--- src/rtl/drum_divider_seq.sv ---
`default_nettype none
// ============================================================================
// Module      : drum_divider_seq
// Description : Sequential approximate unsigned divider (DRUM style). Both
//               operands are cut to K-bit mantissas with leading-one detect,
//               top-K truncation and a forced LSB. The mantissas go through a
//               radix-2 restoring division, and the quotient is rescaled by
//               the exponent difference. Valid/ready on input and output.
// Revision    : 1.0 - initial release
// ============================================================================
module drum_divider_seq #(
    parameter int N = 16,
    parameter int K = 6
) (
    input  logic         clk,
    input  logic         rst_n,
    input  logic         in_valid,
    output logic         in_ready,
    input  logic [N-1:0] a,
    input  logic [N-1:0] b,
    output logic         out_valid,
    input  logic         out_ready,
    output logic [N-1:0] q,
    output logic         div_by_zero
);

    localparam int c_LW = $clog2(N);          // leading-one position / exponent width
    localparam int c_SW = c_LW + 2;           // signed rescale amount width
    localparam int c_CW = $clog2(2 * K) + 1;  // division step counter width
    localparam int c_QW = 2 * K + N;          // headroom for the left shift

    typedef enum logic [2:0] {
        S_IDLE  = 3'd0,
        S_NORM  = 3'd1,
        S_DIV   = 3'd2,
        S_SHIFT = 3'd3,
        S_DONE  = 3'd4
    } state_t;

    state_t            r_state;
    logic [N-1:0]      r_a;
    logic [N-1:0]      r_b;
    logic [2*K-1:0]    r_d;
    logic [K-1:0]      r_rem;
    logic [2*K-1:0]    r_qf;
    logic [K-1:0]      r_mb;
    logic [c_LW-1:0]   r_ea;
    logic [c_LW-1:0]   r_eb;
    logic [c_CW-1:0]   r_cnt;

    logic [c_LW-1:0]   w_k1;
    logic [c_LW-1:0]   w_k2;
    logic [c_LW-1:0]   w_ea;
    logic [c_LW-1:0]   w_eb;
    logic [K-3:0]      w_ta;
    logic [K-3:0]      w_tb;
    logic [K-1:0]      w_ma;
    logic [K-1:0]      w_mb;
    logic [K:0]        w_rp;
    logic              w_ge;
    logic [K-1:0]      w_rn;
    logic [c_SW-1:0]   w_s;
    logic [c_SW-1:0]   w_mag;
    logic [c_QW-1:0]   w_left;
    logic [2*K-1:0]    w_right;
    logic              w_sat;
    logic [N-1:0]      w_qres;

    // Position of the most significant set bit (0 for an all-zero operand).
    function automatic logic [c_LW-1:0] lod(input logic [N-1:0] x);
        lod = '0;
        for (int i = 0; i < N; i++) begin
            if (x[i]) begin
                lod = c_LW'(i);
            end
        end
    endfunction

    // Mantissa/exponent extraction, one division step and the final rescale.
    always_comb begin
        w_k1 = lod(r_a);
        w_k2 = lod(r_b);

        // Interior bits sit just below the leading one; the LSB is forced high
        // so that dropping the low-order bits is unbiased on average.
        if (w_k1 > c_LW'(K - 1)) begin
            w_ea = w_k1 - c_LW'(K - 1);
            w_ta = (K-2)'(r_a >> (w_k1 - c_LW'(K - 2)));
            w_ma = {1'b1, w_ta, 1'b1};
        end else begin
            w_ea = '0;
            w_ta = '0;
            w_ma = r_a[K-1:0];
        end

        if (w_k2 > c_LW'(K - 1)) begin
            w_eb = w_k2 - c_LW'(K - 1);
            w_tb = (K-2)'(r_b >> (w_k2 - c_LW'(K - 2)));
            w_mb = {1'b1, w_tb, 1'b1};
        end else begin
            w_eb = '0;
            w_tb = '0;
            w_mb = r_b[K-1:0];
        end

        // Remainder stays below mb (< 2^K), so K bits hold it and the
        // shifted-in partial remainder needs only K+1 bits.
        w_rp = {r_rem, r_d[2*K-1]};
        w_ge = (w_rp >= {1'b0, r_mb});
        w_rn = w_ge ? K'(w_rp - {1'b0, r_mb}) : w_rp[K-1:0];

        // s = ea - eb - K in two's complement; shift by its magnitude.
        w_s     = c_SW'(r_ea) - c_SW'(r_eb) - c_SW'(K);
        w_mag   = w_s[c_SW-1] ? (~w_s + c_SW'(1)) : w_s;
        w_left  = c_QW'(r_qf) << w_mag;
        w_right = r_qf >> w_mag;
        w_sat   = |w_left[c_QW-1:N];
        if (w_s[c_SW-1]) begin
            w_qres = N'(w_right);
        end else if (w_sat) begin
            w_qres = '1;
        end else begin
            w_qres = w_left[N-1:0];
        end
    end

    // Control FSM with registered handshake and result outputs.
    always_ff @(posedge clk or negedge rst_n) begin
        if (!rst_n) begin
            r_state     <= S_IDLE;
            r_a         <= '0;
            r_b         <= '0;
            r_d         <= '0;
            r_rem       <= '0;
            r_qf        <= '0;
            r_mb        <= '0;
            r_ea        <= '0;
            r_eb        <= '0;
            r_cnt       <= '0;
            in_ready    <= 1'b1;
            out_valid   <= 1'b0;
            q           <= '0;
            div_by_zero <= 1'b0;
        end else begin
            case (r_state)
                S_IDLE: begin
                    if (in_valid) begin
                        in_ready <= 1'b0;
                        if (b == '0) begin
                            q           <= '1;
                            div_by_zero <= 1'b1;
                            out_valid   <= 1'b1;
                            r_state     <= S_DONE;
                        end else begin
                            r_a     <= a;
                            r_b     <= b;
                            r_state <= S_NORM;
                        end
                    end
                end
                S_NORM: begin
                    r_d     <= {w_ma, K'(0)};
                    r_rem   <= '0;
                    r_qf    <= '0;
                    r_mb    <= w_mb;
                    r_ea    <= w_ea;
                    r_eb    <= w_eb;
                    r_cnt   <= '0;
                    r_state <= S_DIV;
                end
                S_DIV: begin
                    r_d   <= {r_d[2*K-2:0], 1'b0};
                    r_rem <= w_rn;
                    r_qf  <= {r_qf[2*K-2:0], w_ge};
                    r_cnt <= r_cnt + c_CW'(1);
                    if (r_cnt == c_CW'(2 * K - 1)) begin
                        r_state <= S_SHIFT;
                    end
                end
                S_SHIFT: begin
                    q           <= w_qres;
                    div_by_zero <= 1'b0;
                    out_valid   <= 1'b1;
                    r_state     <= S_DONE;
                end
                S_DONE: begin
                    if (out_ready) begin
                        out_valid <= 1'b0;
                        in_ready  <= 1'b1;
                        r_state   <= S_IDLE;
                    end
                end
                default: begin
                    r_state   <= S_IDLE;
                    in_ready  <= 1'b1;
                    out_valid <= 1'b0;
                end
            endcase
        end
    end

endmodule
`default_nettype wire

--- config.mk ---
export PLATFORM = asap7
export DESIGN_NAME = drum_divider_seq
export DESIGN_NICKNAME = d
export VERILOG_FILES = /design/src/rtl/drum_divider_seq.sv
export SDC_FILE = /design/constraint.sdc
export NUM_CORES = 1
export LEC_CHECK = 0
export ABC_CLOCK_PERIOD_IN_PS = 985
export BUFFER_PORTS_ARGS = -buffer_cell BUFx2_ASAP7_75t_R
export CAP_MARGIN = 20
export CORE_MARGIN = 1
export CORE_UTILIZATION = 53
export CORNER = BC
export CTS_CLUSTER_SIZE = 8
export DETAILED_ROUTE_END_ITERATION = 10
export HOLD_SLACK_MARGIN = 10.0
export PLACE_DENSITY = 0.73
export SLEW_MARGIN = 25
export SYNTH_ARGS = -nofsm -noshare
export SYNTH_HDL_FRONTEND = slang
export SYNTH_SLANG_ARGS = --single-unit
--- constraint.sdc ---
# times in ps, capacitances in fF
create_clock -name clk -period 985 [get_ports clk]
set_input_delay 197 -clock clk [delete_from_list [all_inputs] [get_ports clk]]
set_output_delay 197 -clock clk [all_outputs]
set_load 0.5 [all_outputs]
# After elaboration in Yosys (flattened, before gate mapping)
# Cells that the tools add are included.
[classes]
n_addsub = 9
magnitude_cmp = 3
n_eq_ne = 9
shift = 4
mux = 58
bitwise_logic = 4
reduce_logical = 12
[ops]
columns = ["cell", "n"]
rows = [
  ["two-way mux 4 bit", 29],
  ["two-way mux 16 bit", 4],
  ["case mux 12 bit (2 select lines)", 2],
  ["case mux 16 bit (2 select lines)", 1],
  [">> shifter 16 x 4 -> 4 bit", 2],
  ["left shift 12 x 6 -> 28 bit", 1],
  ["two-way mux 6 bit", 4],
  ["zero test 16 bit", 1],
  ["subtractor 4 x 3 -> 4 bit, second input constant", 4],
  ["case mux 3 bit (5 select lines)", 1],
  ["two-way mux 3 bit", 4],
  ["case mux 6 bit (2 select lines)", 1],
  ["AND reduction 3 bit", 4],
  ["OR reduction 12 bit", 1],
  [">> shifter 12 x 6 -> 12 bit", 1],
  ["case mux 5 bit (2 select lines)", 1],
  ["> comparator 4 x 3 -> 1 bit, second input constant", 2],
  ["!= test 2 bit, second input constant", 4],
  [">= comparator 7 x 6 -> 1 bit", 1],
  ["two-way mux 1 bit", 7],
  ["adder 6 x 1 -> 6 bit, second input constant", 1],
  ["== test 3 x 2 -> 1 bit, second input constant", 2],
  ["inverter 6 bit", 1],
  ["subtractor 5 x 4 -> 6 bit, second input constant", 1],
  ["other kinds (16)", 19],
]
[totals]
register_bits = 103
in_bits = 36
out_inout_bits = 19
word_cells = 113

# Longest topological paths before layout
[logic_depth]
ltp_word = 19
ltp_mapped = 17
mapped_depth_nobuf = 15

# Worst setup path after synthesis
# No wires, ideal clock.
[synth_timing]
kind = "input to register"
start = "in b[5]"
end = "reg q[4]"
setup_ps = 14.9
arrival_time_ps = 431.5
required_time_ps = 970.1
path_slack_ps = 538.6
stages = 10
path_buffers = 1
path_cell_list = "OR4x1 > OR5x1 > OR3x1 > INVx1 > AND4x1 > BUFx2 > NOR2x1 > INVx1 > OA22x2 > AO221x1"
[synth_via]
elab_chain_len = 3
[synth_rtl]
columns = ["element", "line_no", "rtl"]
rows = [
  ["start, declared", "20", "input logic [N-1:0] b,"],
  ["zero test 16 bit", "149", "if (b == '0) begin"],
  ["!= test 2 bit (no line)", "n/a", ""],
  ["AND reduction 3 bit (no line)", "n/a", ""],
  ["end signal, assigned", "181", "q <= w_qres;"],
  ["end, declared", "23", "output logic [N-1:0] q,"],
]
# No other way between the ends.
# A chain may end at the register's enable or synchronous reset.

# Final worst setup path
[layout_timing]
start = "reg r_ea[0]"
end = "reg q[6]"
[layout_via]
elab_chain_len = 10
elab_cells_between_ends = 11
cone_classes = "add/sub (3); shift (2); mux (4); bitwise (1); reduce/logical (1)"
[layout_rtl]
columns = ["element", "line_no", "rtl"]
rows = [
  ["start, declared", "47", "logic [c_LW-1:0] r_ea;"],
  ["start signal, assigned", "166", "r_ea <= w_ea;"],
  ["subtractor 4 x 4 -> 5 bit *", "113", "w_s = c_SW'(r_ea) - c_SW'(r_eb) - c_SW'(K);"],
  ["subtractor 5 x 4 -> 6 bit *", "113", ""],
  ["inverter 6 bit", "114", "w_mag = w_s[c_SW-1] ? (~w_s + c_SW'(1)) : w_s;"],
  ["adder 6 x 1 -> 6 bit", "114", ""],
  ["two-way mux 6 bit", "114", ""],
  ["left shift 12 x 6 -> 28 bit", "115", "w_left = c_QW'(r_qf) << w_mag;"],
  ["OR reduction 12 bit", "117", "w_sat = |w_left[c_QW-1:N];"],
  ["two-way mux 16 bit", "120", "end else if (w_sat) begin"],
  ["two-way mux 16 bit *", "118", "if (w_s[c_SW-1]) begin"],
  ["case mux 16 bit (2 select lines) *", "145", "case (r_state)"],
]
# Every way passes the cells marked *; elsewhere a longest branch is shown, timed or not.

==> summary.md <==
| Metric | Value |
|---|---|
| Top-level I/O count | 55 |
| Layout Nets | 1,078 |
| Mapped Avg Cell Area | 0.127 um2 |
| Placeable Area | 221 um2 |
| Grt ovf | 0 |
| Synth async-reset ratio | 100% |
| Hold Path Cell Cnt | 1 |
| CP top delay family | simple AND/OR/NAND/NOR gates |
| Critical path arrival | 585 ps |
| Tmin final | 537 ps |
| Skew final | 5.38 ps |
| Clock Latency Late Sink | 52 ps |
| GR Util All Layers | 10.5% |
| Crit path largest cell delay | 57 ps |
| Yosys cell types | 49 |
| Worst slew margin | 39.9% |
| Port Buffers | 54 |
| Post-DP HPWL | 1.85 mm |
| Post-DR wirelength/cell | 2.18 um |
| Fin. max-slew vios | 0 |
| CTS resizes | 0 |
| Synthesized area | 119 um2 |
| Ant diodes | 0 |
| Pre-antenna DRT Iters | 4 |
| #FFs+latches synth | 97 |
| Layout area overhead | 7.95% |
| Root Buffer | BUFx4 |
| Slowest stage cell, crit path | DFFASRHQNx1 |
| Site row count | 55 |
| Initial core utilization | 53.7% |
| Largest family of logic cells by synthesized area | compound AO/OA/AOI/OAI gates |
| Residual DRC | 0 |
| Fmax | 1860 MHz |
| # hold bufs at CTS | 0 |
| Die W | 17.0 um |
| Buffers & Inverters on Critical Path | 2 |
| Tcrit/Tclk final | 54.5% |
| Drt total wl | 2.51 mm |
| Post-synthesis adder-cell area fraction | 1.13% |
| Post-route ant nets | 0 |
| CTS tree | done |
| Top-area cell type share of the netlist area | 30.9% |
| First-pass GRT wire length | 4.01 mm |
| R2R cell count | 15 |
| Vias per inst | 8.09 |
| Final hold violations | 0 |
| CP max FO | 30 |
| Synth top area cells | DFFASRHQNx1 31%, AO21x1 9.1%, OR3x1 4.6% |
| Pin count of the biggest net entering global routing | 65 |
| RSZ-0062 raised after global routing | false |
| Crit Path Category | flip-flop to flip-flop |
| Outcome | finished clean |
| Die outline height | 17.0 um |
| Worst Max-Slew Pin Slew | 192 ps |
| CP cell instances | AND2x2 > FAx1 > BUFx3 > INVx1 > AND3x1 > OR5x1 > OA21x2 > OA31x2 > AND2x2 > AND4x1 > AO31x2 > AND4x1 > AO22x1 > NOR2x2 > AO222x2 |
| Clock Sinks | 97 |
| Mapped Cells | 936 |
| XOR/XNOR share of the synthesized area | 2.59% |
| CTS Buf Count | 9 |
| Register area share after synthesis | 30.9% |
| Syn. warnings | 1 |
| Die area | 288 um2 |
| Compound-Gate Fraction of Synth Area | 32.9% |
| Maxcap violations | 0 |
| WP depth | 15 |
| Post-route setup TNS | 0 ps |
| Share of layout cells above drive strength 1 | 26.6% |
| Simple-gate area share of the yosys netlist | 25.3% |
| Htree depth | 3 |
| 1st-iter DRT viols | 338 |
| CP Data Required Time | 1033 ps |
| Crit start category | flip-flop |
| Largest area contributor in the netlist | DFFASRHQNx1 |
| CTS clk-pin slew, worst paths | 24 ps |
| Hold WC Path Type | flip-flop to flip-flop |
| Final setup violation count | 0 |
| Vias | 9,330 |
| Routability Congestion | 0.621 |
| Post-CTS Setup Bufs | 0 |
| CTS Buffer Depth | 2 |
| Vias in the first global route | 8,153 |
| Fill cells | 1,233 |
| CP endpoint kind | flip-flop |
| Main synth FF type | DFFASRHQNx1 |
path summary, 6_finish.rpt:
kind / to / startpoint / slack, ps
max in group asynchronous: r_mb[4]$_DFFE_PN0P_ / rst_n / 700
min in group asynchronous: r_a[11]$_DFFE_PN0P_ / rst_n / 165
setup reg to reg: q[6]$_DFFE_PN0P_ / r_ea[0]$_DFFE_PN0P_ / 448
hold / removal: r_d[6]$_DFFE_PN0P_ / r_d[6]$_DFFE_PN0P_ / 38
setup / recovery: q[6]$_DFFE_PN0P_ / r_ea[0]$_DFFE_PN0P_ / 448
hold reg to reg: r_d[6]$_DFFE_PN0P_ / r_d[6]$_DFFE_PN0P_ / 38
placed cells by master, fill, tap and decap left out, types with 3 or more instances in the layout:
cell         count
AOI22x1          8
AOI211x1         8
OAI22x1         18
AOI221x1         3
OA31x2           3
OA22x2           7
OAI21x1         17
INVx1           80
OR5x1            3
AOI21x1         22
AND3x1          36
TIEHIx1         97
OR3x1           62
OR4x1           26
AO21x1         123
NAND2x1         47
DFFASRHQNx1     97
OA21x2          49
BUFx4            9
NOR3x1           4
OA211x2         34
XOR2x2           5
BUFx2           54
MAJx2            4
AND2x2          53
FAx1             4
AND5x1           7
XNOR2x2         12
OA222x2          7
AO32x1          10
AND4x1          22
AO221x1         13
OR2x2           14
NOR2x1          47
AO22x1           9
state kept, by name, indices dropped and copies added, names as in the netlist:
signal,cells
r_mb,6
r_qf,12
r_ea,4
div_by_zero,1
q,16
r_eb,4
r_d,6
r_cnt,5
r_rem,6
in_ready,1
r_state,3
r_b,16
r_a,16
out_valid,1
metrics by stage:
stage               hold WS, ps  util [%]  area [um2]  setup slack [ps]  instances
finish                     37.7      58.0         128               448       1153
global route               39.0      58.0         128               434       1153
CTS                        37.9      57.7         128               460       1151
detailed placement         37.7      56.7         126               463       1135
global placement           37.5      56.7         126               470       1135
floorplan                  36.2         -         123               539       1032
worst reg2reg max path: cells and delay by family, from the launching register on:
family | cells | stage delay, ps
adders and majority gates | 1 | 48
buffers and inverters | 2 | 93
DFF | 1 | 57
AOI/OAI and AO/OA | 5 | 136
and+or+nand+nor | 7 | 201
layer usage:
layer,up-vias,global-route usage (%),wire length [um]
M1,3515,-,-
M2,5169,24.8,934
M3,594,22.3,1320
M4,50,1.75,212
M5,2,2.15,44
M6,0,0,0
M7,-,0,0
synth_stat cells (9+ instances only):
cell type,number
AND2x2,53
AND3x1,36
AND4x1,22
AO21x1,123
AO221x1,13
AO22x1,9
AO32x1,10
AOI21x1,22
BUFx2,57
DFFASRHQNx1,97
INVx1,80
NAND2x1,47
NOR2x1,47
OA211x2,34
OA21x2,49
OAI21x1,17
OAI22x1,18
OR2x2,14
OR3x1,62
OR4x1,26
XNOR2x2,12
final cells by class:
cell class	count	area (um2)	area share [%]
multi-input cells	693	73.6	57.4
flip-flops and latches	97	36.8	28.7
repair buffers	58	4.75	3.70
tie cells	97	4.24	3.31
inverters	82	3.62	2.82
well taps	110	3.21	2.50
clock buffers	10	1.09	0.852
clock inverters	6	0.991	0.773
kinds of logic (layout without fill, tap and decap cells):
family | after synthesis | in the layout
other | 1 | 97
and+or+nand+nor | 325 | 325
adders and majority gates | 8 | 8
buffers and inverters | 145 | 156
xor gates and xnor gates | 19 | 19
AOI/OAI and AO/OA | 341 | 341
DFF | 97 | 97
Power is not shown: default switching activity piles up to over one toggle a cycle in this logic, so the estimate is an artifact.
